$ cat src/rtl/vdg_timing_pkg.sv
// Raster timing constants and frame-format encoding shared by the VDG timing generator.
package vdg_timing_pkg;

  localparam int VDG_H_TOTAL      = 458;
  localparam int VDG_H_SYNC       = 29;
  localparam int VDG_H_ACT_START  = 96;
  localparam int VDG_H_ACT_LEN    = 256;
  localparam int VDG_V_TOTAL0     = 262;
  localparam int VDG_V_TOTAL1     = 312;
  localparam int VDG_V_SYNC       = 8;
  localparam int VDG_V_ACT_START0 = 38;
  localparam int VDG_V_ACT_START1 = 64;
  localparam int VDG_V_ACT_LEN    = 192;
  localparam int VDG_CHAR_LINES   = 12;
  localparam int VDG_PRELOAD_LEAD = 8;

  typedef enum logic {
    FMT_60 = 1'b0,
    FMT_50 = 1'b1
  } fmt_e;

endpackage

$ cat src/rtl/video_timing_gen_counter.sv
// Modulo counter 0..MAX with enable and synchronous clear; next_o exposes the value
// the register takes on the coming edge so callers can decode it one cycle early.
module mod_counter #(
  parameter int WIDTH = 10,
  parameter int MAX   = (1 << WIDTH) - 1
) (
  input  logic             clk,
  input  logic             en_i,
  input  logic             clr_i,
  output logic [WIDTH-1:0] count_o,
  output logic [WIDTH-1:0] next_o,
  output logic             tc_o
);

  localparam logic [WIDTH-1:0] LAST = WIDTH'(MAX);

  logic [WIDTH-1:0] count_q, count_d;

  assign tc_o = en_i && (count_q == LAST);

  always_comb begin
    count_d = count_q;
    if (clr_i || tc_o) begin
      count_d = '0;
    end else if (en_i) begin
      count_d = count_q + WIDTH'(1);
    end
  end

  always_ff @(posedge clk) begin
    count_q <= count_d;
  end

  assign count_o = count_q;
  assign next_o  = count_d;

endmodule

$ cat src/rtl/video_timing_gen.sv
// Raster timing generator for the VDG core: syncs, blanking, counts and fetch strobes.
// Every flag is a registered decode of the next col/row, so flags and counts never skew.
module video_timing_gen
  import vdg_timing_pkg::*;
#(
  parameter int H_TOTAL      = VDG_H_TOTAL,
  parameter int H_SYNC       = VDG_H_SYNC,
  parameter int H_ACT_START  = VDG_H_ACT_START,
  parameter int H_ACT_LEN    = VDG_H_ACT_LEN,
  parameter int V_TOTAL0     = VDG_V_TOTAL0,
  parameter int V_TOTAL1     = VDG_V_TOTAL1,
  parameter int V_SYNC       = VDG_V_SYNC,
  parameter int V_ACT_START0 = VDG_V_ACT_START0,
  parameter int V_ACT_START1 = VDG_V_ACT_START1,
  parameter int V_ACT_LEN    = VDG_V_ACT_LEN,
  parameter int CHAR_LINES   = VDG_CHAR_LINES,
  parameter int PRELOAD_LEAD = VDG_PRELOAD_LEAD
) (
  input  logic       clk,
  input  logic       reset,
  input  logic       format,
  output logic       hsn,
  output logic       fsn,
  output logic       hblank,
  output logic       vblank,
  output logic       active,
  output logic [9:0] col,
  output logic [8:0] row,
  output logic [3:0] char_line,
  output logic       preload,
  output logic       rowclear
);

  localparam int V_MAX = (V_TOTAL1 > V_TOTAL0) ? V_TOTAL1 : V_TOTAL0;

  if (H_TOTAL > 1024 || V_MAX > 512 || CHAR_LINES < 1 || CHAR_LINES > 16 ||
      H_ACT_START + H_ACT_LEN > H_TOTAL || PRELOAD_LEAD > H_ACT_START ||
      V_ACT_START0 + V_ACT_LEN > V_TOTAL0 || V_ACT_START1 + V_ACT_LEN > V_TOTAL1 ||
      V_ACT_START0 < 1 || V_ACT_START1 < 1) begin : g_bad_params
    $error("video_timing_gen: timing parameters out of range");
  end

  localparam logic [9:0]  H_SYNC_C   = 10'(H_SYNC);
  localparam logic [9:0]  H_ACT_LO   = 10'(H_ACT_START);
  localparam logic [10:0] H_ACT_HI   = 11'(H_ACT_START + H_ACT_LEN);
  localparam logic [9:0]  PRE_COL    = 10'(H_ACT_START - PRELOAD_LEAD);
  localparam logic [8:0]  V_SYNC_C   = 9'(V_SYNC);
  localparam logic [8:0]  V_LAST0    = 9'(V_TOTAL0 - 1);
  localparam logic [8:0]  V_LAST1    = 9'(V_TOTAL1 - 1);
  localparam logic [8:0]  V_LAST_MAX = 9'(V_MAX - 1);
  localparam logic [8:0]  V_START0   = 9'(V_ACT_START0);
  localparam logic [8:0]  V_START1   = 9'(V_ACT_START1);
  localparam logic [9:0]  V_END0     = 10'(V_ACT_START0 + V_ACT_LEN);
  localparam logic [9:0]  V_END1     = 10'(V_ACT_START1 + V_ACT_LEN);
  localparam logic [3:0]  CL_LAST    = 4'(CHAR_LINES - 1);

  logic [9:0] col_q, col_n;
  logic [8:0] row_q, row_n, cur_last, v_start_n;
  logic [9:0] v_end_n;
  logic       col_tc, row_tc, short_wrap, frame_wrap, row_act_n;
  fmt_e       fmt_q, fmt_d;
  logic [3:0] char_q, char_d;
  logic       hsn_q, fsn_q, hblank_q, vblank_q, active_q, preload_q, rowclear_q;
  logic       hsn_d, fsn_d, hblank_d, vblank_d, active_d, preload_d, rowclear_d;

  mod_counter #(.WIDTH(10), .MAX(H_TOTAL - 1)) u_col_cnt (
    .clk    (clk),
    .en_i   (1'b1),
    .clr_i  (reset),
    .count_o(col_q),
    .next_o (col_n),
    .tc_o   (col_tc)
  );

  // The row counter spans the longer format; the shorter one wraps early via clear.
  mod_counter #(.WIDTH(9), .MAX(V_MAX - 1)) u_row_cnt (
    .clk    (clk),
    .en_i   (col_tc),
    .clr_i  (reset || short_wrap),
    .count_o(row_q),
    .next_o (row_n),
    .tc_o   (row_tc)
  );

  assign cur_last   = (fmt_q == FMT_50) ? V_LAST1 : V_LAST0;
  assign short_wrap = col_tc && (row_q == cur_last) && (cur_last != V_LAST_MAX);
  assign frame_wrap = row_tc || short_wrap;

  always_comb begin
    fmt_d      = fmt_q;
    char_d     = char_q;
    if (reset || frame_wrap) begin
      fmt_d = fmt_e'(format);
    end
    v_start_n  = (fmt_d == FMT_50) ? V_START1 : V_START0;
    v_end_n    = (fmt_d == FMT_50) ? V_END1 : V_END0;
    row_act_n  = (row_n >= v_start_n) && ({1'b0, row_n} < v_end_n);

    if (reset) begin
      char_d = '0;
    end else if (col_tc) begin
      if (!row_act_n || row_n == v_start_n || char_q == CL_LAST) begin
        char_d = '0;
      end else begin
        char_d = char_q + 4'd1;
      end
    end

    hsn_d      = col_n >= H_SYNC_C;
    fsn_d      = row_n >= V_SYNC_C;
    hblank_d   = !((col_n >= H_ACT_LO) && ({1'b0, col_n} < H_ACT_HI));
    vblank_d   = !row_act_n;
    active_d   = !hblank_d && row_act_n;
    preload_d  = (col_n == PRE_COL) && row_act_n;
    rowclear_d = (col_n == 10'd0) && (row_n == v_start_n);
  end

  always_ff @(posedge clk) begin
    if (reset) begin
      fmt_q      <= fmt_e'(format);
      char_q     <= '0;
      hsn_q      <= 1'b0;
      fsn_q      <= 1'b0;
      hblank_q   <= 1'b1;
      vblank_q   <= 1'b1;
      active_q   <= 1'b0;
      preload_q  <= 1'b0;
      rowclear_q <= 1'b0;
    end else begin
      fmt_q      <= fmt_d;
      char_q     <= char_d;
      hsn_q      <= hsn_d;
      fsn_q      <= fsn_d;
      hblank_q   <= hblank_d;
      vblank_q   <= vblank_d;
      active_q   <= active_d;
      preload_q  <= preload_d;
      rowclear_q <= rowclear_d;
    end
  end

  assign hsn       = hsn_q;
  assign fsn       = fsn_q;
  assign hblank    = hblank_q;
  assign vblank    = vblank_q;
  assign active    = active_q;
  assign preload   = preload_q;
  assign rowclear  = rowclear_q;
  assign col       = col_q;
  assign row       = row_q;
  assign char_line = char_q;

endmodule
$ cat config.mk
export PLATFORM = ihp-sg13g2
export DESIGN_NAME = video_timing_gen
export DESIGN_NICKNAME = d
export VERILOG_FILES = /design/src/rtl/vdg_timing_pkg.sv /design/src/rtl/video_timing_gen_counter.sv /design/src/rtl/video_timing_gen.sv
export SDC_FILE = /design/constraint.sdc
export NUM_CORES = 1
export LEC_CHECK = 0
export BUFFER_PORTS_ARGS = -buffer_cell sg13g2_buf_2
export CAP_MARGIN = 10
export CORE_MARGIN = 35
export CORE_UTILIZATION = 62
export DETAILED_ROUTE_END_ITERATION = 10
export GPL_ROUTABILITY_DRIVEN = 1
export GPL_TIMING_DRIVEN = 0
export PLACE_DENSITY = 0.95
export SETUP_SLACK_MARGIN = 0.15
export SLEW_MARGIN = 10
export SYNTH_ARGS = -nofsm -noshare
export SYNTH_HDL_FRONTEND = slang
export SYNTH_SLANG_ARGS = --single-unit
$ cat constraint.sdc
create_clock -name clk -period 4.2 [get_ports clk]
set_clock_uncertainty 0.2 [all_clocks]
set_input_delay 0.21 -clock clk [delete_from_list [all_inputs] [get_ports clk]]
set_output_delay 0.21 -clock clk [all_outputs]
set_load 0.01 [all_outputs]
==> results of run 1 <==
power breakdown:
group          switching, mW  internal (mW)
registers            0.00193          0.399
logic                 0.0141        0.00807
clock network         0.0715         0.0789
cells by family (layout without fill, tap and decap cells):
group,Yosys count,count (layout),synth area share
other,1,31,0.00202
XOR/XNOR,18,18,0.0727
buffers and inverters,19,73,0.0525
AND/OR/NAND/NOR,127,127,0.335
AO/OA/AOI/OAI,39,39,0.105
multiplexers,2,2,0.0101
flip-flops,31,31,0.423
layout make-up:
cell class / count / share of cell area
Multi-Input combinational cell: 186 / 0.433
Sequential cell: 31 / 0.350
Timing Repair Buffer: 44 / 0.0911
Tie cell: 31 / 0.0518
Buffer: 11 / 0.0334
Clock buffer: 9 / 0.0301
Inverter: 8 / 0.0100
Clock inverter: 1 / 0.00125
critical path: stages, from the launching register on:
cell	delay, ps
dfrbpq_1	240
buf_16	100
buf_1	160
nand4_1	210
nor3_2	190
nand3_1	230
mux2_1	180
a221oi_1	150
nand4_1	160
buf_4	120
o21ai_1	90
layer usage:
metal   wire length (um)  GRT usage
Metal3              3230     0.0752
Metal4               363   0.000204
Metal2              3780      0.120
Metal5                38          0
registers in the layout, indices dropped and copies added (netlist names):
register and flops:
rowclear 1, hblank 1, preload 1, active 1, fsn 1, fmt_q 1
hsn 1, char_line 4, u_col_cnt.count_o 10, vblank 1, u_row_cnt.count_o 9
final timing paths:
| kind | depth (start not counted) | start | to |
|---|---|---|---|
| worst min register to register | 1 | u_col_cnt.count_o[0]$_DFF_P_ | u_col_cnt.count_o[0]$_DFF_P_ |
| worst min-delay path | 1 | u_col_cnt.count_o[0]$_DFF_P_ | u_col_cnt.count_o[0]$_DFF_P_ |
| worst max-delay path | 10 | u_row_cnt.count_o[1]$_DFF_P_ | char_line[0]$_SDFFE_PP0P_ |
| worst max register to register | 10 | u_row_cnt.count_o[1]$_DFF_P_ | char_line[0]$_SDFFE_PP0P_ |
cell usage after synthesis, types with 8 or more instances:
cell type	count
dfrbpq_1	31
xnor2_1	10
nor2_1	26
nand4_1	12
inv_1	8
nor4_1	8
o21ai_1	23
xor2_1	8
nand3_1	18
nand2b_1	13
a21oi_1	10
nand2_1	14
through the flow:
step | cells | utilization | area (um^2)
final | 321 | 0.797 | 4340
after floorplan | 267 | - | 3810
after global routing | 321 | 0.797 | 4340
after global placement | 299 | 0.753 | 4100
after CTS | 321 | 0.797 | 4340
after detailed placement | 309 | 0.766 | 4170
timing repair:
item | in CTS | in global routing
endpoints found under the setup margin | 0 | 0
hold endpoints to repair | 4 | 0
hold buffers | 2 | 0
==> impl_results.rst, run 1 <==
.. list-table::
   :header-rows: 1

   * - Metric
     - Value
   * - Status
     - finished, final reports clean
   * - Reg-to-reg setup timing slack
     - 2040 ps
   * - Die H
     - 146 um
   * - Multi-input gate area
     - 0.00188 mm^2
   * - Sequential Area
     - 0.00152 mm^2
   * - Global-route total usage across every layer
     - 0.0477
   * - Post-synth top flop
     - dfrbpq_1
   * - Most common cell after layout, fill and taps aside
     - buf_2
   * - Final worst-path cycle share
     - 0.515
   * - Remaining design rule violation count
     - 0
   * - Static Leak
     - 92.7 nW
   * - Part of the Yosys area used for sequential elements
     - 0.423
   * - Setup CP Type
     - register to register
   * - Number of global-route vias before repair
     - 1870
   * - Fraction of layout cells with a size suffix above 1
     - 0.150
   * - Max Fclk
     - 0.463 GHz
   * - Nets
     - 325
   * - Largest vdd supply drop
     - 2.48 mV
   * - Hold WC Path Type
     - register to register
   * - Total power per unit cell area
     - 132 mW/mm^2
   * - Area Growth Syn to Fin
     - 20.9%
   * - Dpl hpwl
     - 5910 um
   * - Number of buffers added by the clock tree synthesis step
     - 9
   * - DRT Pass-1 Iters
     - 4
   * - Post-route worst hold slack
     - 129 ps
   * - Wire length of the first global-routing pass
     - 11700 um
   * - Std-Cell Rows
     - 19
   * - Die X-Extent
     - 146 um
   * - Yosys warning total
     - 1
   * - Max-cap violation count
     - 0
   * - RD Place Congestion
     - 0.497
   * - Core area
     - 0.00545 mm^2
   * - Initial antenna violation count
     - 0
   * - Remaining antenna violation count after routing
     - 0
   * - Worst relative slew slack
     - 0.849
   * - Global route total overflow
     - 0
   * - Number of antenna diodes
     - 0
   * - Pre-CTS WS
     - 2090 ps
   * - FILL cells
     - 234
   * - Count of unique library cells instantiated by Yosys
     - 32
   * - Measured slew at the worst slew-check pin
     - 380 ps
   * - Post-cts gate resize count
     - 0
   * - Pin count of the biggest net entering global routing
     - 9
   * - Initial DRC Count
     - 135
   * - Setup-violating endpoint count in the final report
     - 0
   * - Via density
     - 5.94
   * - Starting Density
     - 0.660
   * - Worst Path Required
     - 4090 ps
   * - Number of top-level pins
     - 33
   * - H-Tree Level Count
     - 3
   * - Number of sinks driven by the clock tree
     - 31
   * - Largest cells by area after synthesis
     - dfrbpq_1 42%, o21ai_1 5.8%, nor2_1 5.3%, nand3_1 4.5%, xnor2_1 4.0%
   * - Detailed-route via count
     - 1907
   * - Area fraction of the dominant cell type after synthesis
     - 0.423
   * - Number of max-fanout violations in the final report
     - 0
   * - Accumulated negative setup slack
     - 0 ps
   * - Mean cell area of the mapped netlist
     - 15.2 um^2
   * - TritonCTS clock tree
     - done
   * - Maximum buffer depth of the clock tree
     - 2
   * - Gate Count Post-Synth
     - 237
   * - Flip-flop and latch count after synthesis
     - 31
   * - Area of the die
     - 0.0214 mm^2
   * - Port Buf Inserts
     - 32
   * - Arrival time at the worst endpoint
     - 2050 ps
   * - Total Power
     - 574 uW
   * - Total Routed Length
     - 7410 um
   * - Category of the worst setup path capture point
     - register
   * - Final Critical Period
     - 2160 ps
   * - Post-synth top area cell
     - dfrbpq_1
   * - Detail-routed net length per standard cell
     - 23.1 um
   * - CP max FO
     - 8
   * - Number of hold violations in the final report
     - 0
   * - Type of element launching the critical path
     - register
   * - Commonest cells after routing, fill and taps aside
     - 34 x buf_2, 31 x dfrbpq_1, 31 x tiehi
   * - Setup repair after global routing missed its margin
     - no
   * - Number of max-slew violations in the final report
     - 0
   * - Clock tree root buffer cell
     - buf_4
   * - Clock-pin slew of the registers on the worst-case setup and hold paths
     - 40 ps
   * - Insertion delay of the later-clocked pin in the worst-skew pair
     - 220 ps
   * - Buffer count from post-CTS setup fixing
     - 0
   * - Area of the mapped netlist
     - 0.00359 mm^2
   * - Total number of tap cells
     - 0
   * - Slack of the critical path
     - 2040 ps
Note: power is estimated with default switching activity, not from simulation.
==> run 2, diff against run 1 <==
CORE_UTILIZATION = 57   (was 62)
PLACE_DENSITY = 0.9   (was 0.95)
clock period = 2.1 ns   (was 4.2 ns; I/O delays follow)
==> impl_results.rst, run 2 (synthesized netlist as in run 1, its figures left out) <==
.. list-table::
   :header-rows: 1

   * - Metric
     - Value
   * - Capture point of the worst path
     - u_row_cnt.count_o[8]$_DFF_P_
   * - Std-Cell Rows
     - 20 (+1)
   * - Worst relative slew slack
     - 0.877 (+0.0279)
   * - Number of antenna diodes
     - 0 (unchanged)
   * - Starting Density
     - 0.600 (-0.0596)
   * - Number of hold violations in the final report
     - 0 (unchanged)
   * - TritonCTS clock tree
     - done
   * - Detailed-route via count
     - 2293 (+20%)
   * - Category of the worst setup path capture point
     - register
   * - Measured slew at the worst slew-check pin
     - 310 ps (-70.0 ps)
   * - Reg-to-reg setup timing slack
     - 160 ps (-1880 ps)
   * - Remaining antenna violation count after routing
     - 0 (unchanged)
   * - Worst Path Required
     - 2000 ps (-2090 ps)
   * - Initial DRC Count
     - 209 (+55%)
   * - Wire length of the first global-routing pass
     - 12500 um (+6.7%)
   * - Arrival time at the worst endpoint
     - 1840 ps (-210 ps)
   * - Area Growth Syn to Fin
     - 34.7%
   * - Startpoint of the most critical setup path
     - u_row_cnt.count_o[1]$_DFF_P_
   * - Nets
     - 371 (+14%)
   * - Fraction of layout cells with a size suffix above 1
     - 0.204 (+0.0548)
   * - Most common cell after layout, fill and taps aside
     - buf_1
   * - Portion of total power attributed to combinational logic
     - 0.044 (+0.005)
   * - DRT Pass-1 Iters
     - 5 (+1)
   * - RD Place Congestion
     - 0.495 (-0.32%)
   * - Layout Cell Area excl Fill
     - 0.00484 mm^2 (+11%)
   * - Total number of tap cells
     - 0 (unchanged)
   * - H-Tree Level Count
     - 3 (unchanged)
   * - Sw power
     - 181 uW (+110%)
   * - Hold WC Path Type
     - register to register
   * - Die X-Extent
     - 149 um (+2.2%)
   * - Total Power
     - 1.16 mW (+100%)
   * - Number of buffers added by the clock tree synthesis step
     - 9 (unchanged)
   * - Core area
     - 0.00599 mm^2 (+9.9%)
   * - Number of sinks driven by the clock tree
     - 31 (unchanged)
   * - Setup CP Type
     - register to register
   * - Port Buf Inserts
     - 32 (unchanged)
   * - Clock share of power
     - 0.262 (about the same)
   * - Critical R2R Capture
     - u_row_cnt.count_o[8]$_DFF_P_
   * - Sequential share of power
     - 0.694 (-0.005)
   * - Setup repair after global routing missed its margin
     - yes
   * - Number of max-slew violations in the final report
     - 0 (unchanged)
   * - Final worst-path cycle share
     - 0.924 (+0.410)
   * - Total power per unit cell area
     - 239 mW/mm^2 (+81%)
   * - Die H
     - 149 um (+2.2%)
   * - Largest vdd supply drop
     - 2.54 mV (+2.3%)
   * - Clock tree root buffer cell
     - buf_4
   * - Dpl cell area
     - 0.00417 mm^2 (unchanged)
   * - Pin count of the biggest net entering global routing
     - 9 (unchanged)
   * - Final instance count without filler cells
     - 367 (+14%)
   * - Max Fclk
     - 0.515 GHz (+11%)
   * - Maximum buffer depth of the clock tree
     - 2 (unchanged)
   * - # placed instances
     - 309 (unchanged)
   * - Total Routed Length
     - 9340 um (+26%)
   * - Pre-CTS WS
     - -33.1 ps (-2120 ps)
   * - Insertion delay of the later-clocked pin in the worst-skew pair
     - 230 ps (about the same)
   * - Slack of the critical path
     - 159 ps (-1880 ps)
   * - Clock-pin slew of the registers on the worst-case setup and hold paths
     - 40 ps (about the same)
   * - Remaining design rule violation count
     - 0 (unchanged)
   * - Area of the die
     - 0.0223 mm^2 (+4.5%)
   * - End-of-flow core utilization
     - 0.808 (+0.0110)
   * - Number of top-level pins
     - 33 (unchanged)
   * - Detail-routed net length per standard cell
     - 25.5 um (+10%)
   * - Final Critical Period
     - 1940 ps (-221 ps)
   * - Static Leak
     - 101 nW (+9.5%)
   * - Setup-violating endpoint count in the final report
     - 0 (unchanged)
   * - Cell internal power dissipation
     - 976 uW (+100%)
   * - Start of the worst register-to-register path
     - u_row_cnt.count_o[1]$_DFF_P_
   * - Number of global-route vias before repair
     - 1967 (+5.2%)
   * - Number of max-fanout violations in the final report
     - 0 (unchanged)
   * - Switching part of the total
     - 0.156 (+0.00355)
   * - Dpl hpwl
     - 5930 um (+0.38%)
   * - Status
     - finished, final reports clean
   * - Max-cap violation count
     - 0 (unchanged)
   * - CP max FO
     - 6 (-2)
   * - Worst reg2reg path depth
     - 16 (+6)
   * - Global-route total usage across every layer
     - 0.0491 (+0.00145)
   * - Via density
     - 6.25 (+5.2%)
   * - Commonest cells after routing, fill and taps aside
     - 52 x buf_1, 40 x buf_2, 31 x tiehi
   * - Number of flip-flops in the largest register
     - 10 (unchanged)
   * - Initial antenna violation count
     - 0 (unchanged)
   * - Type of element launching the critical path
     - register
   * - Global route total overflow
     - 0 (unchanged)
[run 2: cell count changes in the layout (fill, tap and decap cells not counted), moves of 3 or more]
cell      change
buf_2         +6
buf_1        +36
nand2b_1      -3
dfrbpq_1      -8
nand2b_2      +3
dfrbpq_2      +8
[run 2: how the worst min path moves through the flow]
| stage | start | to | slack, ps | cells past startpoint |
|---|---|---|---|---|
| after floorplan | reset | u_row_cnt.count_o[0]$_DFF_P_ | -40 | 1 |
| after global placement | reset | u_row_cnt.count_o[0]$_DFF_P_ | 60 | 2 |
| after detailed placement | reset | u_row_cnt.count_o[0]$_DFF_P_ | 60 | 2 |
| after CTS | u_col_cnt.count_o[0]$_DFF_P_ | u_col_cnt.count_o[0]$_DFF_P_ | 90 | 1 |
| after global routing | u_col_cnt.count_o[0]$_DFF_P_ | u_col_cnt.count_o[0]$_DFF_P_ | 120 | 1 |
| final | u_col_cnt.count_o[0]$_DFF_P_ | u_col_cnt.count_o[0]$_DFF_P_ | 100 | 1 |
[run 2: power groups by stage]
stage | combinational, mW | sequential [mW] | clock (mW)
2_1_floorplan | 0.0269 | 0.810 | 0
3_3_place_gp | 0.0377 | 0.810 | 0
3_5_place_dp | 0.0407 | 0.811 | 0
4_1_cts | 0.0446 | 0.803 | 0.305
5_1_grt | 0.0561 | 0.803 | 0.329
6_report | 0.0515 | 0.803 | 0.303
[run 2: layout make-up]
type,instances,area (um^2)
inverter,8,43.5
fill,252,1150
tie,31,225
multi-input combinational,186,1940
clock buffer,9,131
clock inverter,1,5.44
timing repair buffer,90,818
sequential,31,1530
buffer,11,145
[run 2: per-stage QoR]
stage	hold WS, ps	TNS [ps]
final	101	0
after global routing	121	0
after CTS	92.5	0
after detailed placement	64.6	-70.5
after global placement	55.9	0
after floorplan	-42.3	0
[run 2: timing repair]
item                       CTS  global route
setup buffers               20            26
hold endpoints to repair     4             0
pin swaps                    6            15
setup endpoints to repair   16            17
hold buffers                 2             0
gates resized for setup      8            23
[run 2: worst max-delay path: stages (launching register included)]
cell	delay (ps)
dfrbpq_2	220
buf_16	80
buf_16	60
nand4_1	110
buf_2	120
nor3_2	100
nand3_1	190
buf_1	120
buf_1	70
buf_1	70
buf_1	70
buf_1	70
buf_1	60
buf_2	70
buf_2	70
xor2_1	90
nor2_1	50
[run 2: per-layer routing]
metal	global-route usage	share of wire	wire [um]	up-vias
Metal2	0.122	0.50	4650	1004
Metal3	0.0783	0.40	3740	171
Metal1	-	-	-	1100
Metal5	0	0.012	111	-
Metal4	0.000604	0.090	840	18
==> run 3, diff against run 2 <==
CORE_UTILIZATION = 56   (was 57)
CTS_CLUSTER_DIAMETER = 100   (was not set)
SYNTH_HIERARCHICAL = 1   (was not set)
==> impl_results.rst, run 3 <==
.. list-table::
   :header-rows: 1

   * - Metric
     - Value
   * - Status
     - finished with violations
   * - Failing checks
     - setup timing
   * - Pre-CTS WS
     - -580 ps (-547 ps)
   * - Number of top-level pins
     - 33 (unchanged)
   * - Accumulated negative setup slack
     - -1740 ps (-1740 ps)
   * - Wire length on Metal2
     - 4480 um (-3.7%)
   * - Post-synth top area cell
     - dfrbpq_1
   * - RD Place Congestion
     - 0.502 (+1.3%)
   * - Area of the mapped netlist
     - 0.00308 mm^2 (-14%)
   * - Hold WC Path Type
     - input pin to register
   * - Critical path's slowest cell
     - dfrbpq_1
   * - Die H
     - 144 um (-3.5%)
   * - Initial DRC Count
     - 207 (-0.96%)
   * - Dpl cell area
     - 0.00371 mm^2 (-11%)
   * - Global-route total usage across every layer
     - 0.0492 (+0.0000959)
   * - Part of the Yosys area used for sequential elements
     - 0.493 (+0.0705)
   * - DRT Pass-1 Iters
     - 4 (-1)
   * - Hold path start
     - reset
   * - Largest vdd supply drop
     - 1.96 mV (-23%)
   * - Max Fclk
     - 0.423 GHz (-18%)
   * - Core area
     - 0.00503 mm^2 (-16%)
   * - Most numerous cell types in the synthesized netlist
     - 31 x dfrbpq_1, 24 x nor2_1, 13 x nand2_1, 13 x nor3_1, 12 x a21oi_1
   * - Largest cells by area after synthesis
     - dfrbpq_1 49%, nor2_1 5.7%, xor2_1 4.2%, nor3_1 3.8%, nand4_1 3.5%
   * - Die X-Extent
     - 144 um (-3.5%)
   * - Number of hold violations in the final report
     - 0 (unchanged)
   * - Starting Density
     - 0.612 (+0.0122)
   * - Area Growth Syn to Fin
     - 41.8%
   * - Layout Cell Area excl Fill
     - 0.00437 mm^2 (-9.7%)
   * - Category of the worst setup path capture point
     - register
   * - Gate Count Post-Synth
     - 190 (-20%)
   * - Count of unique library cells instantiated by Yosys
     - 32 (unchanged)
   * - Port Buf Inserts
     - 32 (unchanged)
   * - Nets
     - 324 (-13%)
   * - Slack of the critical path
     - -263 ps (-421 ps)
   * - FILL cells
     - 175 (-31%)
   * - Final worst-path cycle share
     - 1.13 (+0.201)
   * - Post-route worst hold slack
     - 80.1 ps (-21.4 ps)
   * - Setup CP Type
     - register to register
   * - Measured slew at the worst slew-check pin
     - 388 ps (+78.2 ps)
   * - Area of the die
     - 0.0208 mm^2 (-6.9%)
   * - Wire length of the first global-routing pass
     - 11700 um (-6.0%)
   * - Worst Path Required
     - 2000 ps (about the same)
   * - Insertion delay of the later-clocked pin in the worst-skew pair
     - 220 ps (about the same)
   * - Max-cap violation count
     - 0 (unchanged)
   * - Total Power
     - 1.19 mW (+2.8%)
   * - Number of antenna diodes
     - 0 (unchanged)
   * - Number of buffers added by the clock tree synthesis step
     - 9 (unchanged)
   * - Number of global-route vias before repair
     - 1725 (-12%)
   * - Sequence of cells on the critical path
     - nor2_2 -> nand3_1 -> nor2_2 -> buf_8 -> and4_2 -> nand4_1 -> xor2_1 -> nor2_2 -> nor4_2 -> buf_1 -> buf_1 -> buf_2 -> buf_2 -> buf_2 -> buf_2 -> buf_2 -> buf_2 -> buf_2 -> a21oi_2
   * - Area fraction of the dominant cell type after synthesis
     - 0.493 (+0.0705)
   * - Clock-pin slew of the registers on the worst-case setup and hold paths
     - 40 ps (about the same)
   * - Remaining antenna violation count after routing
     - 0 (unchanged)
   * - End-of-flow core utilization
     - 0.868 (+0.0601)
   * - Final Critical Period
     - 2360 ps (+421 ps)
   * - Setup repair after global routing missed its margin
     - yes
   * - # placed instances
     - 260 (-16%)
   * - Number of max-slew violations in the final report
     - 0 (unchanged)
   * - TritonCTS clock tree
     - done
   * - Mean cell area of the mapped netlist
     - 16.2 um^2 (+6.9%)
   * - Arrival time at the worst endpoint
     - 2260 ps (+420 ps)
   * - Yosys warning total
     - 5 (+4)
   * - Pin count of the biggest net entering global routing
     - 9 (unchanged)
   * - CP max FO
     - 5 (-1)
   * - Global route total overflow
     - 0 (unchanged)
   * - Std-Cell Rows
     - 18 (-10%)
   * - Total Routed Length
     - 7820 um (-16%)
   * - Maximum buffer depth of the clock tree
     - 2 (unchanged)
   * - Total power per unit cell area
     - 272 mW/mm^2 (+14%)
   * - Number of flip-flops in the largest register
     - 10 (unchanged)
   * - Remaining design rule violation count
     - 0 (unchanged)
   * - Via density
     - 5.83 (-6.7%)
   * - Number of sinks driven by the clock tree
     - 31 (unchanged)
   * - Final instance count without filler cells
     - 325 (-11%)
   * - Cell mode on critical path
     - buf_2
   * - Detailed-route via count
     - 1895 (-17%)
   * - CP max stage delay
     - 210 ps (about the same)
   * - Detail-routed net length per standard cell
     - 24.1 um (-5.5%)
   * - Top-count cell post-synth
     - dfrbpq_1
   * - Clock tree root buffer cell
     - buf_4
   * - H-Tree Level Count
     - 3 (unchanged)
   * - Startpoint of the most critical setup path
     - u_col_cnt/count_o[9]$_DFF_P_
   * - Number of max-fanout violations in the final report
     - 0 (unchanged)
   * - Most common cell after layout, fill and taps aside
     - buf_1
   * - Commonest cells after routing, fill and taps aside
     - 45 x buf_1, 42 x buf_2, 36 x tiehi
   * - Dpl hpwl
     - 5000 um (-16%)
   * - Fraction of layout cells with a size suffix above 1
     - 0.255 (+0.0510)
   * - Worst relative slew slack
     - 0.845 (-0.0312)
   * - Flip-flop and latch count after synthesis
     - 31 (unchanged)
   * - Initial antenna violation count
     - 0 (unchanged)
   * - Start of the worst register-to-register path
     - u_col_cnt/count_o[9]$_DFF_P_
   * - Total number of tap cells
     - 0 (unchanged)
   * - Static Leak
     - 72.9 nW (-28%)
   * - Setup-violating endpoint count in the final report
     - 9 (+9)
   * - Metal3 wire len
     - 2990 um (-20%)
   * - Post-synth top flop
     - dfrbpq_1
   * - Type of element launching the critical path
     - register
   * - Metal4 wire length
     - 349 um (-58%)
run 3: cell count changes in the layout (fill, tap and decap cells not counted), sizes merged, moves of 5 or more:
| cell | before | now |
|---|---|---|
| xnor2 | 10 | 4 |
| buf | 108 | 100 |
| nand2b | 13 | 3 |
| and3 | 5 | 0 |
| nor3 | 8 | 14 |
| o21ai | 23 | 5 |
| nand3 | 18 | 11 |
| tiehi | 31 | 36 |
run 3: cell families after synthesis:
kind of cell    synth area share
compound gates            0.0813
xor+xnor                  0.0613
buf+inv                   0.0194
flops                      0.493
mux                       0.0124
other cells              0.00707
simple gates               0.325
run 3: worst paths after layout:
kind                                                      to  slack [ps]  depth (start not counted)
worst min-delay path            u_col_cnt/count_o[7]$_DFF_P_          80                          3
worst min register to register     char_line[2]$_SDFFE_PP0P_         140                          2
worst max register to register                fsn$_SDFF_PP0_        -260                         19
worst max-delay path                          fsn$_SDFF_PP0_        -260                         19
run 3: final cells by class:
class                   instances  area [um^2]  share of cell area
repair buffers                 87          784               0.179
flip-flops and latches         31         1530               0.351
multi-input cells             146         1540               0.353
inverters                       8         45.4              0.0104
plain buffers                   2         30.8             0.00706
clock inverters                 1         5.44             0.00125
clock buffers                  14          167              0.0382
tie cells                      36          261              0.0598
run 3: worst max-delay path, delay by kind of cell (launching register included):
kind / cells / cell delay (ps)
XOR/XNOR: 1 / 120
AO/OA/AOI/OAI: 1 / 50
flip-flops: 1 / 210
buffers and inverters: 10 / 770
AND/OR/NAND/NOR: 7 / 890
run 3: layer usage:
metal / share of wire / global-route usage / vias to the layer above
Metal4: 0.045 / 0 / 0
Metal5: 0 / 0 / -
Metal2: 0.57 / 0.135 / 878
Metal1: - / - / 938
Metal3: 0.38 / 0.0690 / 79
run 3: what timing repair did:
item | 4_1_cts | 5_1_grt
setup buffers | 37 | 10
setup endpoints to repair | 10 | 9
pin swaps | 15 | 12
hold buffers | 3 | 0
endpoints found under the hold margin | 2 | 0
gates resized for setup | 15 | 11
run 3: report_power, final:
part           total, mW  internal (mW)  switching [mW]
combinational     0.0515         0.0199          0.0316
clock              0.336          0.185           0.151
sequential         0.802          0.800         0.00207
total               1.19           1.00           0.185
